<file path="config.mk">
export PLATFORM = asap7
export DESIGN_NAME = alu_control_sequencer
export DESIGN_NICKNAME = d
export VERILOG_FILES = /design/src/rtl/alu_control_sequencer.sv
export SDC_FILE = /design/constraint.sdc
export NUM_CORES = 1
export LEC_CHECK = 0
export BUFFER_PORTS_ARGS = -buffer_cell BUFx2_ASAP7_75t_R
export CAP_MARGIN = 20
export CORE_ASPECT_RATIO = 1.75
export CORE_MARGIN = 0.5
export CORE_UTILIZATION = 44
export CORNER = WC
export CTS_BUF_LIST = BUFx4_ASAP7_75t_R BUFx8_ASAP7_75t_R BUFx16f_ASAP7_75t_R
export DETAILED_ROUTE_END_ITERATION = 10
export PLACE_DENSITY = 0.84
export SLEW_MARGIN = 20
export SYNTH_ARGS = -nofsm -noshare
export SYNTH_HDL_FRONTEND = slang
export SYNTH_SLANG_ARGS = --single-unit
</file>
<file path="constraint.sdc">
# times in ps, capacitances in fF
create_clock -name clock -period 529 [get_ports clock]
set_input_delay 105.8 -clock clock [delete_from_list [all_inputs] [get_ports clock]]
set_output_delay 105.8 -clock clock [all_outputs]
set_load 1 [all_outputs]
</file>
<file path="src/rtl/alu_control_sequencer.sv">
// Hardwired control-step generator for register-register ALU instructions.
// A Moore FSM walks fetch (T0-T2) and operand/execute/writeback (T3-T6) steps.
module alu_control_sequencer #(
  parameter logic [4:0] OP_MUL = 5'b01111,
  parameter logic [4:0] OP_DIV = 5'b10000,
  parameter logic [4:0] OP_NEG = 5'b10001,
  parameter logic [4:0] OP_NOT = 5'b10010,
  parameter logic [4:0] OP_MAX = 5'b10010
) (
  input  logic        clock,
  input  logic        clear,
  input  logic        run,
  input  logic [31:0] ir,
  output logic        PCout,
  output logic        MARin,
  output logic        incPC,
  output logic        read,
  output logic        MDRin,
  output logic        MDRout,
  output logic        IRin,
  output logic        Yin,
  output logic        Zin,
  output logic        ZLowOut,
  output logic        ZHighOut,
  output logic        LOin,
  output logic        HIin,
  output logic [15:0] Rin,
  output logic [15:0] Rout,
  output logic [4:0]  opcode,
  output logic        done,
  output logic        illegal
);

  typedef enum logic [3:0] {
    StIdle, StT0, StT1, StT2, StT3, StT4, StT5, StT6, StDone, StIll
  } state_t;

  state_t state_q, state_d;

  logic [4:0] op;
  logic [3:0] ra, rb, rc;
  logic       is_wide, is_unary, is_illegal;
  logic       unused_ir;

  assign op         = ir[31:27];
  assign ra         = ir[26:23];
  assign rb         = ir[22:19];
  assign rc         = ir[18:15];
  assign is_wide    = (op == OP_MUL) || (op == OP_DIV);
  assign is_unary   = (op == OP_NEG) || (op == OP_NOT);
  assign is_illegal = (op > OP_MAX);
  assign unused_ir  = ^ir[14:0];

  always_ff @(posedge clock) begin
    if (clear) state_q <= StIdle;
    else       state_q <= state_d;
  end

  always_comb begin
    state_d = state_q;
    unique case (state_q)
      StIdle:  if (run) state_d = StT0;
      StT0:    state_d = StT1;
      StT1:    state_d = StT2;
      StT2:    state_d = StT3;
      StT3:    state_d = is_illegal ? StIll : StT4;
      StT4:    state_d = StT5;
      StT5:    state_d = is_wide ? StT6 : StDone;
      StT6:    state_d = StDone;
      StDone:  state_d = run ? StT0 : StIdle;
      StIll:   state_d = StIdle;
      default: state_d = StIdle;
    endcase
  end

  // The IR is loaded at the end of T2, so every ir-derived output is T3 or later.
  always_comb begin
    PCout    = 1'b0;
    MARin    = 1'b0;
    incPC    = 1'b0;
    read     = 1'b0;
    MDRin    = 1'b0;
    MDRout   = 1'b0;
    IRin     = 1'b0;
    Yin      = 1'b0;
    Zin      = 1'b0;
    ZLowOut  = 1'b0;
    ZHighOut = 1'b0;
    LOin     = 1'b0;
    HIin     = 1'b0;
    Rin      = 16'h0000;
    Rout     = 16'h0000;
    opcode   = 5'b00000;
    done     = 1'b0;
    illegal  = 1'b0;
    unique case (state_q)
      StT0: begin
        PCout = 1'b1;
        MARin = 1'b1;
        incPC = 1'b1;
      end
      StT1: begin
        read  = 1'b1;
        MDRin = 1'b1;
      end
      StT2: begin
        MDRout = 1'b1;
        IRin   = 1'b1;
      end
      StT3: begin
        // Unary ops and illegal opcodes take a bubble here.
        if (!is_unary && !is_illegal) begin
          Rout = 16'h0001 << rb;
          Yin  = 1'b1;
        end
      end
      StT4: begin
        Rout   = 16'h0001 << (is_unary ? rb : rc);
        opcode = op;
        Zin    = 1'b1;
      end
      StT5: begin
        ZLowOut = 1'b1;
        if (is_wide) LOin = 1'b1;
        else         Rin  = 16'h0001 << ra;
      end
      StT6: begin
        ZHighOut = 1'b1;
        HIin     = 1'b1;
      end
      StDone:  done    = 1'b1;
      StIll:   illegal = 1'b1;
      default: ;
    endcase
  end

endmodule

</file>
==> results of run 1 <==
==> cell families after synthesis <==
| group | Yosys count |
|---|---|
| AO/OA/AOI/OAI | 39 |
| flip-flops | 4 |
| AND/OR/NAND/NOR | 71 |
| XOR/XNOR | 2 |
| buffers and inverters | 38 |
==> path summary, 6_finish.rpt <==
kind                              to  slack (ps)  cells after the start
min reg2reg  state_q[0]$_SDFFE_PP0P_         170                      3
min          state_q[1]$_SDFFE_PP0P_          96                      3
max reg2reg  state_q[2]$_SDFFE_PP0P_         195                      6
max                          Rin[11]          12                      6
==> layout by cell type (no fill, tap or decap), types with 3 or more instances in the layout <==
cell	netlist	routed
AND3x1	12	11
AO21x1	3	3
AND4x1	7	7
AND4x2	14	14
BUFx2	18	81
AND2x2	16	16
DFFHQNx1	4	3
OA21x2	7	7
AO32x1	15	15
INVx1	14	14
AND5x1	4	4
NOR2x1	10	10
BUFx4	0	3
AO22x1	10	10
==> per-stage QoR <==
stage                     total power [mW]  util [%]
final                               0.0356      64.4
after detailed placement            0.0240      60.7
after CTS                           0.0351      62.7
after global placement              0.0239      60.7
after global routing                0.0368      64.4
after floorplan                     0.0194         -
==> metal layers <==
layer	part of all wire (%)	wire, um	vias up	global-route usage (%)
M2	27	116	919	18.0
M6	0	0	0	0
M4	11	48	47	3.19
M3	56	240	168	24.2
M7	0	0	-	0
M1	-	-	716	-
M5	5.4	23	2	3.66
==> cell type report <==
cell class | instances | area share, %
Clock buffer | 3 | 1.36
Inverter | 17 | 3.81
Multi-Input combinational cell | 114 | 55.2
Sequential cell | 4 | 5.23
Tap cell | 58 | 7.49
Timing Repair Buffer | 83 | 26.9
==> repair_timing <==
item,in CTS,in global routing
setup endpoints to repair,28,25
cloned,1,1
setup buffers,3,5
resized for setup,3,3
pin swaps,1,1
==> where the power goes <==
part | total [mW] | switching, mW | internal, mW
sequential | 0.00808 | 0.000408 | 0.00766
combinational | 0.0169 | 0.00890 | 0.00763
clock | 0.0106 | 0.00272 | 0.00788
==> critical path: cells and delay by family (launching register included) <==
family                 cells  cell delay, ps
AND/OR/NAND/NOR            3             183
flip-flops                 1              89
buffers and inverters      3              75
==> qor.yml, run 1 <==
status: "complete, no violations"
cts_buffers: 3
initial_core_util_pct: 45.6
fin_cells: 279
pre_cts_ws_ps: 27.6
worst_slack_ps: 12.1
overflow: 0
syn_to_final_growth_pct: 41.2
synth.distinct_cells: 31
die_area_um2: 49.9
synth-simple-area-share_pct: 44.3
slowest_stage: "DFFHQNx1"
dp_cells: 266
synth_top_area_share_pct: 10.9
wl_um: 428
largest_reg_flops: 4
worstSetupPathType: "reg2out"
hold_slack_ps: 96.0
synth_comb_area_leader: "simple AND/OR/NAND/NOR gates"
r2r_start: "state_q[0]$_SDFFE_PP0P_"
drv_cap: 0
ios: 87
syn_inst: 154
numPortBuffers: 71
n_fill_cell: 206
hold_buffers: 0
via_count: 1852
die_x_um: 5.56
core_um2: 35.1
max_stage_delay_ps: 89
insertion_delay_ps: 63
ir_worst_vdd_mv: 1.20
skew_ps: 1.10
ys.flop_type: "DFFHQNx1"
multi_input_area_um2: 12.5
syn_avg_cell_area_um2: 0.104
first_pass_iters: 2
register_area_um2: 1.18
drive_above_1_share_pct: 61.5
endpoint_kind: "output port"
synthesis.area_um2: 16.0
ys_ff_latch: 4
period_share_pct: 97.7
clk_pin_slew_ps: 15
routedWlPerCell_um: 1.53
arrival_ps: 411
finalCriticalPeriod_ps: 517
place_area_um2: 21.3
globalplace.congestion: 0.570
top_regs: "state_q (4)"
cp_data_required_time_ps: 423
grt_usage_pct: 10.3
grt_pass1_wl_um: 659
rows: 29
worstHoldStart: "clear"
synthesis.nets: 189
yosysWarnings: 1
final_area_um2: 22.6
viasPerCell: 6.64
tightest_slew_ps: 74.3
rsz0062_at_grt: "no"
seq_area_frac_synth_pct: 7.29
grt_max_degree: 11
synthTopCellsByArea: "AO32x1 (11%), AND4x2 (10%), AND2x2 (8.8%)"
path_cells: "INVx1 -> OR4x1 -> INVx4 -> AND3x4 -> AND5x1 -> BUFx2"
hold_class: "in2reg"
p_per_area_nw_per_um2: 1570
drc: 0
antennaDiodeCount: 0
synth_compound_area_share_pct: 29.5
finalHoldViolations: 0
maxSlewViolCount: 0
max_flop_register: "state_q"
synthTopCellsByCount: "BUFx2 (18), AND2x2 (16), AO32x1 (15)"
final_nets: 258
die_h_um: 8.98
fmax_ghz: 1.93
clock_sinks: 4
htreeDepth: 1
clockBufferDepth: 2
cts_tree: "done"
maxSlewHeadroom_pct: 76.8
synth_xor_xnor_area_share_pct: 2.10
setup_viol: 0
drt_iter0_markers: 32
async_reset_ff_share_pct: 0
yosys.area_share.adder_pct: 0
cp_max_fo: 5
yosys.area.top_type: "AO32x1"
hpwl_um: 345
start_kind: "flop"
yosysMostFrequentCell: "BUFx2"
leakagePower_nw: 350
clockRootBuffer: "BUFx4"
ant_nets: 0
critical_path.startpoint: "state_q[0]$_SDFFE_PP0P_"
setup_tns_ps: 0
first_global_vias: 1681
Power figures use the tool's default switching activity.
==> run 2, diff against run 1 <==
--- a/config.mk
+++ b/config.mk
@@ -5,15 +5,17 @@
 export SDC_FILE = /design/constraint.sdc
 export NUM_CORES = 1
 export LEC_CHECK = 0
+export ABC_AREA = 1
+export ABC_CLOCK_PERIOD_IN_PS = 529
 export BUFFER_PORTS_ARGS = -buffer_cell BUFx2_ASAP7_75t_R
 export CAP_MARGIN = 20
 export CORE_ASPECT_RATIO = 1.75
 export CORE_MARGIN = 0.5
-export CORE_UTILIZATION = 44
+export CORE_UTILIZATION = 45
 export CORNER = WC
 export CTS_BUF_LIST = BUFx4_ASAP7_75t_R BUFx8_ASAP7_75t_R BUFx16f_ASAP7_75t_R
 export DETAILED_ROUTE_END_ITERATION = 10
-export PLACE_DENSITY = 0.84
+export PLACE_DENSITY = 0.83
 export SLEW_MARGIN = 20
 export SYNTH_ARGS = -nofsm -noshare
 export SYNTH_HDL_FRONTEND = slang
==> run 2 against run 1 <==
  * Worst hold slack got worse by 30 ps
  * Maximum frequency decreased by 0.44%
  * Core utilization increased by 2.4 points
  * Global-route usage decreased by 0.55 points
  * Combinational power increased by 86%
  * Count of clock-buffer cells in the layout unchanged
  * Area after synthesis increased by 11%
  * Clock skew increased by 0.23 ps
  * Sequential power increased by 37%
  * Die area increased by 7.0%
  * Register-to-register slack about the same
  * Clock power about the same
==> qor.yml, run 2 <==
status: "complete, no violations"
core_um2: 38.1
final_cell_mix: "BUFx2 (77), OAI21x1 (32), AND2x2 (25)"
drc: 0
reg2reg_to: "state_q[3]$_SDFFE_PP0P_"
die_h_um: 9.30
top_regs: "state_q (4)"
seq_area_frac_synth_pct: 6.59
fmax_ghz: 1.93
start_kind: "flop"
grt_usage_pct: 9.76
worstHoldStart: "clear"
htreeDepth: 1
place_area_um2: 24.5
ys_ff_latch: 4
path_cells: "AND2x2 -> NAND2x2 -> NOR3x1 -> BUFx4f -> NAND3x1 -> OAI21x1 -> BUFx2"
power_uw: 53.1
ios: 87
viasPerCell: 5.83
initial_core_util_pct: 46.5
leakagePower_nw: 375
maxSlewViolCount: 0
routedWlPerCell_um: 1.39
max_flop_register: "state_q"
finalHoldViolations: 0
clockRootBuffer: "BUFx4"
finalCriticalPeriod_ps: 519
clk_pin_slew_ps: 15
period_share_pct: 98.1
numPortBuffers: 71
hold_class: "in2reg"
endpoint_kind: "output port"
hpwl_um: 376
min_delay_path_depth: 2
n_fill_cell: 219
drive_above_1_share_pct: 50.6
cp_max_fo: 8
cp_data_required_time_ps: 423
max_stage_delay_ps: 98
p_per_area_nw_per_um2: 2090
holdPathEnd: "state_q[1]$_SDFFE_PP0P_"
skew_ps: 1.33
clock_sinks: 4
syn_avg_cell_area_um2: 0.107
maxSlewHeadroom_pct: 49.6
reg2reg_depth: 6
yosysMostFrequentCell: "OAI21x1"
synthTopCellsByArea: "NAND3x1 (22%), OAI21x1 (21%), AND2x2 (13%)"
slowest_stage: "DFFHQNx1"
synth.distinct_cells: 19
setup_tns_ps: 0
arrival_ps: 413
via_count: 1754
drt_iter0_markers: 19
wl_um: 418
grt_pass1_wl_um: 701
die_x_um: 5.74
synthesis.area_um2: 17.7
final_nets: 278
syn_inst: 166
cts_tree: "done"
yosys.area.top_type: "NAND3x1"
rsz0062_at_grt: "no"
synth_top_area_share_pct: 21.7
r2r_start: "state_q[1]$_SDFFE_PP0P_"
die_area_um2: 53.4
cts_buffers: 3
largest_reg_flops: 4
multi_input_area_um2: 15.4
final_area_um2: 25.4
grt_max_degree: 9
rows: 30
globalplace.congestion: 0.520
first_pass_iters: 3
synthTopCellsByCount: "OAI21x1 (32), AND2x2 (26), NAND3x1 (24)"
ir_worst_vdd_mv: 1.14
insertion_delay_ps: 63
register_area_um2: 1.17
worstSetupPathType: "reg2out"
layout.cells.most_common: "BUFx2"
ys.flop_type: "DFFHQNx1"
hold_slack_ps: 66.0
overflow: 0
drv_cap: 0
synthesis.nets: 201
yosysWarnings: 1
antennaDiodeCount: 0
rrSetupSlack_ps: 195
fin_util_pct: 66.7
syn_to_final_growth_pct: 43.5
first_global_vias: 1778
clockBufferDepth: 2
tightest_slew_ps: 161
setup_viol: 0
async_reset_ff_share_pct: 0
ant_nets: 0
==> run 2: how the worst max path moves through the flow <==
stage | from | endpoint | slack (ps) | cells after the start
detailed placement | ir[30] | Rout[10] | 6 | 9
global route | ir[30] | Rout[10] | 1 | 9
finish | state_q[1]$_SDFFE_PP0P_ | Rout[10] | 10 | 7
global placement | ir[30] | Rout[12] | 9 | 9
CTS | ir[30] | Rout[10] | 5 | 9
floorplan | ir[28] | Rout[0] | 37 | 5
==> run 2: cell families after synthesis <==
| logic type | synth area share (%) |
|---|---|
| buffers and inverters | 8.40 |
| AO/OA/AOI/OAI | 28.1 |
| AND/OR/NAND/NOR | 56.9 |
| flip-flops | 6.59 |
==> run 2: layout make-up <==
type | instances | area share [%]
Multi-Input combinational cell | 135 | 60.5
Timing Repair Buffer | 80 | 23.4
Tap cell | 60 | 6.89
Sequential cell | 4 | 4.59
Inverter | 19 | 3.44
Clock buffer | 3 | 1.21
==> run 2: report_power, final <==
part           internal (mW)  leakage (nW)  switching (mW)
combinational         0.0120           359          0.0192
sequential           0.00941          10.6         0.00163
clock                0.00788          4.95         0.00269
==> run 2: metrics by stage <==
step,std cells,setup WS [ps]
global route,301,1.48
floorplan,166,37.1
detailed placement,295,5.88
CTS,301,5.43
global placement,295,8.61
finish,301,9.82
==> run 2: routing by layer <==
layer | vias to the layer above | routed length, um | global-route usage (%)
M5 | 0 | 26 | 4.55
M4 | 43 | 33 | 3.19
M1 | 707 | - | -
M2 | 886 | 109 | 14.4
M7 | - | 0 | 0
M6 | 0 | 0 | 0
M3 | 118 | 248 | 24.2
==> run 2: timing repair <==
item	in CTS	in global routing
pin swaps	1	3
resized for setup	6	4
cloned	0	0
hold buffers	0	0
endpoints found under the setup margin	32	30
setup buffers	3	0
==> run 2: critical path: cells and delay by family (launching register included) <==
family / cells / cell delay, ps
AO/OA/AOI/OAI: 1 / 23
flip-flops: 1 / 98
buffers and inverters: 2 / 81
AND/OR/NAND/NOR: 4 / 145
